==> config.mk <==
export PLATFORM = ihp-sg13g2
export DESIGN_NAME = mc_control_fsm
export DESIGN_NICKNAME = d
export VERILOG_FILES = /design/src/rtl/mc_control_fsm.sv
export SDC_FILE = /design/constraint.sdc
export NUM_CORES = 1
export LEC_CHECK = 0
export ABC_CLOCK_PERIOD_IN_PS = 1070
export BUFFER_PORTS_ARGS = -buffer_cell sg13g2_buf_2
export CORE_ASPECT_RATIO = 1.25
export CORE_MARGIN = 24
export CORE_UTILIZATION = 40
export CTS_BUF_LIST = sg13g2_buf_2
export CTS_CLUSTER_SIZE = 6
export DETAILED_ROUTE_END_ITERATION = 12
export GPL_TIMING_DRIVEN = 0
export PLACE_DENSITY = 0.66
export RECOVER_POWER = 25
export SLEW_MARGIN = 20
export SYNTH_ARGS = -nofsm -noshare
export SYNTH_HDL_FRONTEND = slang
export SYNTH_SLANG_ARGS = --single-unit
==> constraint.sdc <==
create_clock -name clk -period 1.07 [get_ports clk]
set_clock_uncertainty 0.2 [all_clocks]
set_input_delay 0 -clock clk [delete_from_list [all_inputs] [get_ports clk]]
set_output_delay 0 -clock clk [all_outputs]
set_load 0.02 [all_outputs]
==> src/rtl/mc_control_fsm.sv <==
// Multi-cycle control unit: sequences fetch/decode/execute/memory/writeback and
// decodes opcode/funct into ALU and datapath controls with a timed memory handshake.
module mc_control_fsm #(
    parameter int unsigned WAIT_LIMIT = 255
) (
    input  logic       clk,
    input  logic       rst_n,
    input  logic [5:0] opcode,
    input  logic [5:0] funct,
    input  logic       zout,
    input  logic       mem_ready,
    output logic [3:0] alu_ctrl,
    output logic       alu_src_a,
    output logic [1:0] alu_src_b,
    output logic [1:0] pc_src,
    output logic       pc_en,
    output logic       iord,
    output logic       mem_req,
    output logic       mem_we,
    output logic       ir_write,
    output logic       reg_write,
    output logic       reg_dst,
    output logic       mem_to_reg,
    output logic       instr_done,
    output logic       illegal_op,
    output logic       bus_err
);

    typedef enum logic [3:0] {
        StIdle, StFetch, StDecode, StRExec, StRWb, StMemAddr, StMemRead, StMemWb,
        StMemWrite, StBranch, StAddiExec, StAddiWb, StJump, StHalt
    } state_e;

    localparam logic [5:0] OpR    = 6'b000000;
    localparam logic [5:0] OpLw   = 6'b100011;
    localparam logic [5:0] OpSw   = 6'b101011;
    localparam logic [5:0] OpBeq  = 6'b000100;
    localparam logic [5:0] OpAddi = 6'b001000;
    localparam logic [5:0] OpJ    = 6'b000010;

    localparam logic [3:0] AluAdd = 4'b0000;
    localparam logic [3:0] AluSub = 4'b0010;
    localparam logic [3:0] AluAnd = 4'b0100;
    localparam logic [3:0] AluNor = 4'b0101;
    localparam logic [3:0] AluSll = 4'b1010;
    localparam logic [3:0] AluSrl = 4'b1011;

    localparam bit         TimeoutEn = (WAIT_LIMIT != 0);
    localparam logic [7:0] LimitM1   = 8'(WAIT_LIMIT - 1);

    state_e     state_q, state_d;
    logic [7:0] wait_q, wait_d;
    logic       bus_err_q, bus_err_d;
    logic [3:0] r_alu;
    logic       r_ok;
    logic       mem_state;
    logic       wait_hit;

    always_comb begin
        r_alu = AluAdd;
        r_ok  = 1'b1;
        case (funct)
            6'b100000: r_alu = AluAdd;
            6'b100010: r_alu = AluSub;
            6'b100100: r_alu = AluAnd;
            6'b100111: r_alu = AluNor;
            6'b000000: r_alu = AluSll;
            6'b000010: r_alu = AluSrl;
            default:   r_ok  = 1'b0;
        endcase
    end

    assign mem_state = (state_q == StFetch) || (state_q == StMemRead) ||
                       (state_q == StMemWrite);
    // This cycle would be the WAIT_LIMIT-th consecutive stalled cycle.
    assign wait_hit  = TimeoutEn && mem_state && !mem_ready && (wait_q == LimitM1);

    always_comb begin
        wait_d = wait_q;
        if (!mem_state || mem_ready) begin
            wait_d = 8'd0;
        end else if (wait_q != 8'hff) begin
            wait_d = wait_q + 8'd1;
        end
        bus_err_d = bus_err_q | wait_hit;
    end

    always_ff @(posedge clk or negedge rst_n) begin
        if (!rst_n) begin
            state_q   <= StIdle;
            wait_q    <= 8'd0;
            bus_err_q <= 1'b0;
        end else begin
            state_q   <= state_d;
            wait_q    <= wait_d;
            bus_err_q <= bus_err_d;
        end
    end

    always_comb begin
        state_d    = state_q;
        alu_ctrl   = AluAdd;
        alu_src_a  = 1'b0;
        alu_src_b  = 2'b00;
        pc_src     = 2'b00;
        pc_en      = 1'b0;
        iord       = 1'b0;
        mem_req    = 1'b0;
        mem_we     = 1'b0;
        ir_write   = 1'b0;
        reg_write  = 1'b0;
        reg_dst    = 1'b0;
        mem_to_reg = 1'b0;
        instr_done = 1'b0;
        illegal_op = 1'b0;
        unique case (state_q)
            StIdle: state_d = StFetch;
            StFetch: begin
                mem_req   = 1'b1;
                alu_src_b = 2'b01;
                if (wait_hit) begin
                    state_d = StHalt;
                end else if (mem_ready) begin
                    ir_write = 1'b1;
                    pc_en    = 1'b1;
                    state_d  = StDecode;
                end
            end
            StDecode: begin
                alu_src_b = 2'b11;
                case (opcode)
                    OpR: begin
                        if (r_ok) begin
                            state_d = StRExec;
                        end else begin
                            illegal_op = 1'b1;
                            state_d    = StFetch;
                        end
                    end
                    OpLw, OpSw: state_d = StMemAddr;
                    OpBeq:      state_d = StBranch;
                    OpAddi:     state_d = StAddiExec;
                    OpJ:        state_d = StJump;
                    default: begin
                        illegal_op = 1'b1;
                        state_d    = StFetch;
                    end
                endcase
            end
            StRExec: begin
                alu_src_a = 1'b1;
                alu_ctrl  = r_alu;
                state_d   = StRWb;
            end
            StRWb: begin
                reg_write  = 1'b1;
                reg_dst    = 1'b1;
                instr_done = 1'b1;
                state_d    = StFetch;
            end
            StMemAddr: begin
                alu_src_a = 1'b1;
                alu_src_b = 2'b10;
                state_d   = (opcode == OpSw) ? StMemWrite : StMemRead;
            end
            StMemRead: begin
                mem_req = 1'b1;
                iord    = 1'b1;
                if (wait_hit) begin
                    state_d = StHalt;
                end else if (mem_ready) begin
                    state_d = StMemWb;
                end
            end
            StMemWb: begin
                reg_write  = 1'b1;
                mem_to_reg = 1'b1;
                instr_done = 1'b1;
                state_d    = StFetch;
            end
            StMemWrite: begin
                mem_req = 1'b1;
                mem_we  = 1'b1;
                iord    = 1'b1;
                if (wait_hit) begin
                    state_d = StHalt;
                end else if (mem_ready) begin
                    instr_done = 1'b1;
                    state_d    = StFetch;
                end
            end
            StBranch: begin
                alu_src_a  = 1'b1;
                alu_ctrl   = AluSub;
                pc_src     = 2'b01;
                pc_en      = zout;
                instr_done = 1'b1;
                state_d    = StFetch;
            end
            StAddiExec: begin
                alu_src_a = 1'b1;
                alu_src_b = 2'b10;
                state_d   = StAddiWb;
            end
            StAddiWb: begin
                reg_write  = 1'b1;
                instr_done = 1'b1;
                state_d    = StFetch;
            end
            StJump: begin
                pc_src     = 2'b10;
                pc_en      = 1'b1;
                instr_done = 1'b1;
                state_d    = StFetch;
            end
            StHalt: state_d = StHalt;
            default: state_d = StIdle;
        endcase
    end

    assign bus_err = bus_err_q;

endmodule
-- Word-level counts from Yosys, hierarchy flattened
Cells that the tools add are included.
- register bits after elaboration: 13
- word-level logic and storage cells: 87
- add/subtract/negate cells: 1
- eq/ne operators: 28
- multiplexer cells: 32
- bitwise logic cells: 1
- reductions and logical operators: 22
- operators with widths (cell ; count):
    4-bit one-hot mux with 5 select lines ; 2
    6-bit equality test, second input constant ; 6
    4-bit one-hot mux with 9 select lines ; 1
    4-bit 2-to-1 mux ; 7
    4-bit equality test, second input constant ; 6
    4-bit by 3-bit equality test with 1-bit output, second input constant ; 4
    8-bit 2-to-1 mux ; 2
    1-bit 2-to-1 mux ; 13
    6-bit by 2-bit equality test with 1-bit output, second input constant ; 2
    6-bit logical NOT ; 2
    6-bit OR reduction ; 2
    5-bit OR reduction ; 2
    3-bit inequality test, second input constant ; 3
    8-bit by 1-bit adder with 8-bit output, second input constant ; 1
    4-bit by 2-bit equality test with 1-bit output, second input constant ; 2
    8-bit equality test, second input constant ; 1
    8-bit inequality test, second input constant ; 1
    4-bit one-hot mux with 2 select lines ; 1
    6-bit by 3-bit equality test with 1-bit output, second input constant ; 1
    6-bit by 4-bit equality test with 1-bit output, second input constant ; 1
    2-bit one-hot mux with 3 select lines ; 1
    2-bit OR reduction ; 3
    3-bit OR reduction ; 2
    4-bit by 1-bit equality test with 1-bit output, second input constant ; 1
    other kinds (12) ; 17

-- Longest topological paths before layout
Gate-level depths: netlist of run 1.
- depth in word-level cells: 7
- mapped depth: 7
- mapped depth without buffers: 5

-- Worst setup path after synthesis of run 1
No wires, ideal clock.
- kind: flip-flop to flip-flop
- from: register state_q[2]
- to: register wait_q[6]
- arrival time: 0.853 ns
- required time: 0.741 ns
- path slack: -0.112 ns
- stages on the path, launching flop included: 7
- path through: dfrbpq_1 > buf_8 > nor2b_2 > a22oi_1 > inv_1 > nand2_2 > nor3_1
- word-level cells in the longest chain between the ends: 6
- elaborated cells on any way between the ends: 9
- RTL lines (what ; line ; text):
    start, declared ; 51 ; state_e state_q, state_d;
    start signal, assigned ; 90 ; state_q <= StIdle;
    start signal, assigned ; 94 ; state_q <= state_d;
    4-bit by 1-bit equality test with 1-bit output or 4-bit by 3-bit equality test with 1-bit output (tied branches) ; 73 ; assign mem_state = (state_q == StFetch) || (state_q == StMemRead) ||
    1-bit logical OR ; 73 ;
    1-bit logical OR (*) ; 73 ;
    1-bit logical NOT (*) ; 80 ; if (!mem_state || mem_ready) begin
    1-bit logical OR (*) ; 80 ;
    8-bit 2-to-1 mux or 2-bit nonzero test (tied branches) ; n/a ;
    end signal, assigned ; 95 ; wait_q <= wait_d;
    end, declared ; 52 ; logic [7:0] wait_q, wait_d;
Mark *: on every way between the ends. The rest lies on a longest branch, timed or not.
A chain may end at the register's enable or synchronous reset.

-- Final worst setup path of run 1
- from: register state_q[1]
- to: register state_q[0]
- word-level cells in the longest chain between the ends: 7
- elaborated cells on any way between the ends: 27
- RTL lines (what ; line ; text):
    4-bit by 1-bit equality test with 1-bit output or 4-bit by 3-bit equality test with 1-bit output (tied branches) ; 73, 116 ;
    1-bit logical OR (2 in series) ; 73 ;
    1-bit logical AND (2 in series) ; 76 ; assign wait_hit = TimeoutEn && mem_state && !mem_ready && (wait_q == LimitM1);
    4-bit 2-to-1 mux, or another cell as far along ; 121 ; if (wait_hit) begin
    4-bit one-hot mux with 9 select lines or 3-bit AND reduction (tied branches) ; n/a ;
Parallel ways exist; a longest one is shown, timed or not.

==> metrics.cfg, run 1 <==
[run_status]
status = complete, but fails checks
failed_checks = negative hold slack, negative setup slack

[synthesis]
netlist_instances = 171
synth_commonest_cells = 17 x a21oi_1, 16 x nand2_1, 15 x o21ai_1
yosys_register_bits = 13
synth_ff_type = dfrbpq_1
netlist.area_leader.share = 0.300
synth_area_per_cell_um2 = 12.4
synth_top_area_cell = dfrbpq_1
yosysMostFrequentCell = a21oi_1
synth_seq_area_share = 0.300
synth_cell_types = 32
synth.net_count = 187
syn-cell-area_um2 = 2120
ys_warn_count = 1
synth.top_cells.by_area = dfrbpq_1 30%, a21oi_1 7.3%, o21ai_1 6.4%, nor3_1 5.6%, nand2_1 5.5%

[setup_path]
path_cells = buf_2 > nor2b_1 > a22oi_1 > buf_8 > nor3_2 > a22oi_1
rr_endpoint = state_q[0]$_DFFE_PN0P_
r2r_start = state_q[1]$_DFFE_PN0P_
cp-end-kind = flip-flop
startpoint_type = flip-flop
crit_family = simple AND/OR/NAND/NOR gates
cp_num_cells = 6
crit_end = state_q[0]$_DFFE_PN0P_
crit_path_top_delay_cell = dfrbpq_2
r2r_slack_ns = -0.29
crit_type = flip-flop to flip-flop
cp-startpoint = state_q[1]$_DFFE_PN0P_
crit_required_ns = 0.91
cpMostUsedCell = a22oi_1
slowest_delay_ns = 0.22
critical_path_buf_inv_count = 2
worstPathArrival_ns = 1.20
ff2ff_path_depth = 6
crit_path_max_fanout = 5

[clocking]
root_buffer = buf_2
path_clk_slew_ns = 0.07
ctsHoldBuffers = 3
cts_tree = done
h-tree-depth = 1
insertion_delay_ns = 0.17
cts_buffers = 3
clock_path_buffers = 2
clock-sinks = 13

[power]
pwr_density_cell_nw_per_um2 = 1010
p_leak_uw = 0.121
ir_worst_vdd_mv = 14.3

[die]
die_h_um = 129
die_w_um = 113
die-area_um2 = 14600
rows = 20
fp.coreArea_um2 = 4900
pin_count = 36
taps = 0
start_util = 0.433

[timing]
min_period_over_period = 1.27
hold_viol = 1
rsz0062_at_grt = yes
holdWs_ns = -0.0609
post-route-min-period_ns = 1.36
tightest_slew_ns = 0.298
drv_fanout = 0
setup_ws_ns = -0.290
relSlewSlack = 0.881
fmax_ghz = 0.735
tns_ns = -6.02
setup_viol = 32
slew_violations = 0

[layout]
regArea_um2 = 648
fillerInstances = 222
multi_input_area_um2 = 1540
nets = 280
post-route-util = 0.720
drive_gt1_frac = 0.422
antennaDiodeCount = 0
finish.instance_area_um2 = 3530
syn2layout_area_growth_pct = 66.2

[grt]
antenna_found_initial = 0
grt_pass1_vias = 1542
overflow = 0
grt_pass1_wl_um = 9640
grt_max_degree = 9
grt_util_all_layers = 0.0598

[placement]
port_buffers = 34
hpwlAfterDp_um = 4280
gp_congestion = 0.535
pre_cts_slack_ns = -0.357
postPlaceCellArea_um2 = 2530

[route]
ant_nets = 0
drt_iter0_drc = 100
wl_per_cell_um = 27.5
drt_first_pass_iters = 4
drcViolationCount = 0
drt-total-wl_um = 7240
vias = 1668
routed_via_density = 6.34

[run]
drv_cap = 0

[hold_path]
hp-class = primary input to flip-flop

-- worst min-delay path, cell delays in order --
cell,delay (ns)
buf_2,0.07
nor3_1,0.08
nand3_1,0.07
a22oi_1,0.06
-- cells by family after synthesis --
group | count (synthesis) | synth area share
flops | 13 | 0.300
mux | 1 | 0.00855
xor+xnor | 5 | 0.0342
buf+inv | 19 | 0.0667
compound gates | 44 | 0.204
simple gates | 89 | 0.386
-- flip-flops by register name, summed over array words and instances (netlist names) --
signal,count
bus_err,1
state_q,4
wait_q,8
-- how the worst min path moves through the flow --
stage / from / endpoint / slack (ns) / depth (start not counted)
6_report: opcode[4] / state_q[1]$_DFFE_PN0P_ / -0.06 / 4
5_1_grt: opcode[4] / state_q[1]$_DFFE_PN0P_ / -0.07 / 4
4_1_cts: opcode[4] / state_q[1]$_DFFE_PN0P_ / -0.1 / 4
3_5_place_dp: funct[5] / alu_ctrl[3] / 0.03 / 3
3_3_place_gp: funct[5] / alu_ctrl[3] / 0.03 / 3
2_1_floorplan: funct[5] / alu_ctrl[3] / -0.16 / 1
-- cell usage in the layout (no fill, tap or decap), types with 3 or more instances in the layout --
cell / count
buf_2: 41
buf_1: 32
buf_8: 17
o21ai_1: 15
a21oi_1: 12
inv_1: 10
nand2_1: 10
or2_1: 9
nor3_2: 9
nand3_1: 8
nand2_2: 7
nor2_2: 7
nor2_1: 7
dfrbpq_1: 7
a22oi_1: 6
dfrbpq_2: 6
a21oi_2: 5
a21o_1: 5
nor3_1: 5
nor4_2: 5
buf_16: 4
xnor2_1: 3
inv_4: 3
nor2b_2: 3
and2_1: 3
dlygate4sd3_1: 3
-- repair_timing --
item	in CTS	in global routing
gates resized for setup	48	35
pin swaps	22	21
setup endpoints to repair	32	32
setup buffers	33	13
hold endpoints to repair	7	1
-- routing by layer --
layer	share of wire	global-route usage	up-vias	wire length (um)
Metal5	0	0	-	0
Metal3	0.38	0.0879	111	2780
Metal2	0.50	0.160	763	3620
Metal1	-	-	794	-
Metal4	0.12	0	0	844
-- cell type report --
type / count / share of cell area
Multi-Input combinational cell: 139 / 0.437
Clock buffer: 3 / 0.00771
Buffer: 6 / 0.0355
Sequential cell: 13 / 0.184
Clock inverter: 1 / 0.00154
Inverter: 13 / 0.0283
Timing Repair Buffer: 88 / 0.307
-- stage by stage --
stage / total power, uW / cells / hold WS, ns
6_report: 3570 / 263 / -0.0609
5_1_grt: 3750 / 263 / -0.0704
4_1_cts: 3090 / 251 / -0.0966
3_5_place_dp: 2210 / 212 / 0.0320
3_3_place_gp: 2160 / 205 / 0.0254
2_1_floorplan: 1760 / 171 / -0.160
-- where the power goes --
part | switching [uW] | total, uW | internal [uW]
clock | 95.1 | 154 | 59.1
sequential | 56.6 | 846 | 790
combinational | 1280 | 2570 | 1290
Power figures use the tool's default switching activity.
==> inputs of run 2 (changes only) <==
--- a/config.mk
+++ b/config.mk
@@ -7,7 +7,7 @@
 export LEC_CHECK = 0
 export ABC_CLOCK_PERIOD_IN_PS = 1070
 export BUFFER_PORTS_ARGS = -buffer_cell sg13g2_buf_2
-export CORE_ASPECT_RATIO = 1.25
+export CAP_MARGIN = 25
 export CORE_MARGIN = 24
 export CORE_UTILIZATION = 40
 export CTS_BUF_LIST = sg13g2_buf_2
==> run 2 against run 1 <==
Compared with the run above: the run still ends with negative hold slack, negative setup slack unresolved; sequential power decreased by 0.7%; clock power barely moved; wire length down 7.9%; core utilization is 1.8 points lower; worst hold slack worse by 0.020 ns; critical path depth unchanged; setup slack gained 0.075 ns; critical path type is now flip-flop to output port; critical endpoint is now alu_ctrl[2].
==> metrics.cfg, run 2 (synthesis results as in run 1) <==
[run_status]
failed_checks = negative hold slack, negative setup slack
status = complete, but fails checks

[timing]
post-route-min-period_ns = 1.28
tightest_slew_ns = 0.269
setup_ws_ns = -0.215
hold_viol = 2
relSlewSlack = 0.893
min_period_over_period = 1.20
rsz0062_at_grt = yes
fmax_ghz = 0.778
holdWs_ns = -0.0808
drv_fanout = 0
setup_viol = 32
slew_violations = 0

[setup_path]
crit_type = flip-flop to output port
rr_endpoint = state_q[1]$_DFFE_PN0P_
crit_path_max_fanout = 4
crit_required_ns = 0.87
cp-end-kind = output port
worstPathArrival_ns = 1.08
r2r_slack_ns = -0.20
r2r_start = state_q[3]$_DFFE_PN0P_
ff2ff_path_depth = 7
startpoint_type = flip-flop

[die]
pin_count = 36
fp.coreArea_um2 = 4930
die_h_um = 121
die-area_um2 = 14600
start_util = 0.430
rows = 18
taps = 0
die_w_um = 121

[route]
drcViolationCount = 0
vias = 1630
routed_via_density = 6.13
drt-total-wl_um = 6670
drt_first_pass_iters = 4
drt_iter0_drc = 142
ant_nets = 0
wl_metal3_um = 2510
wl_metal4_um = 345
wl_per_cell_um = 25.1
wl_metal2_um = 3780

[layout]
syn2layout_area_growth_pct = 63.1
most-common-layout-cells = 41 x buf_2, 34 x buf_1, 15 x buf_8, 15 x o21ai_1, 11 x a21oi_1
mostFrequentLayoutCell = buf_2
post-route-util = 0.702
regMostFlops = wait_q
drive_gt1_frac = 0.414
fillerInstances = 233
largest_reg_flops = 8
nets = 283
antennaDiodeCount = 0

[clocking]
clock-sinks = 13
ctsHoldBuffers = 3
cts_buffers = 3
root_buffer = buf_2
h-tree-depth = 1
cts_tree = done
insertion_delay_ns = 0.17
path_clk_slew_ns = 0.08
clock_path_buffers = 2

[grt]
antenna_found_initial = 0
grt_pass1_wl_um = 10200
grt_util_all_layers = 0.0619
grt_pass1_vias = 1595
overflow = 0
grt_max_degree = 9

[placement]
port_buffers = 34
gp_congestion = 0.497
hpwlAfterDp_um = 4270

[run]
drv_cap = 0

[power]
total_power_uw = 3350
pwr_density_cell_nw_per_um2 = 968
p_leak_uw = 0.125
ir_worst_vdd_mv = 13.2

[hold_path]
hp-start = opcode[4]
holdPathStages = 4
hp-class = primary input to flip-flop
hold_end = state_q[1]$_DFFE_PN0P_

==> run 2: area by class of cell <==
| cell class | instances | area, um^2 | area share |
|---|---|---|---|
| multi-input combinational | 139 | 1510 | 0.437 |
| timing repair buffer | 91 | 1080 | 0.311 |
| sequential | 13 | 648 | 0.187 |
| buffer | 6 | 111 | 0.0320 |
| inverter | 13 | 81.6 | 0.0236 |
| clock buffer | 3 | 27.2 | 0.00786 |
| clock inverter | 1 | 5.44 | 0.00157 |
==> run 2: worst max path at each step <==
stage / end / slack, ns / startpoint
6_report: alu_ctrl[2] / -0.21 / state_q[3]$_DFFE_PN0P_
5_1_grt: alu_ctrl[3] / -0.29 / state_q[3]$_DFFE_PN0P_
4_1_cts: alu_ctrl[2] / -0.20 / state_q[3]$_DFFE_PN0P_
3_5_place_dp: alu_ctrl[2] / -0.34 / state_q[0]$_DFFE_PN0P_
3_3_place_gp: wait_q[1]$_DFFE_PN0P_ / -0.20 / wait_q[2]$_DFFE_PN0P_
2_1_floorplan: wait_q[1]$_DFFE_PN0P_ / -0.07 / wait_q[2]$_DFFE_PN0P_
==> run 2: timing repair <==
action                                  in CTS  in global routing
resized for setup                           54                 19
endpoints found under the hold margin        7                  1
endpoints found under the setup margin      32                 32
pin swaps                                   33                 25
setup buffers                               40                  7
==> run 2: through the flow <==
step	hold slack (ns)	setup slack [ns]	std cells	area, um^2	TNS [ns]
2_1_floorplan	-0.160	-0.0728	171	2170	-0.528
3_3_place_gp	0.0219	-0.202	205	2480	-2.65
3_5_place_dp	0.0374	-0.343	212	2530	-4.78
4_1_cts	-0.100	-0.197	259	3290	-3.59
5_1_grt	-0.0514	-0.292	266	3460	-7.12
6_report	-0.0808	-0.215	266	3460	-4.76
==> run 2: metal layers <==
layer	global-route usage	up-vias	part of all wire
Metal2	0.171	738	0.57
Metal5	0	-	0.0052
Metal1	-	801	-
Metal4	0.00131	3	0.052
Metal3	0.0857	88	0.38
==> run 2: critical path, cell delays in order (launching register included) <==
cell	delay [ns]
dfrbpq_2	0.22
buf_8	0.09
buf_16	0.07
or2_2	0.13
nor3_2	0.12
and4_1	0.19
buf_8	0.09
==> run 2: power by group <==
group          switching [uW]  internal (uW)
clock                    98.0           59.2
combinational            1150           1200
sequential               50.4            789
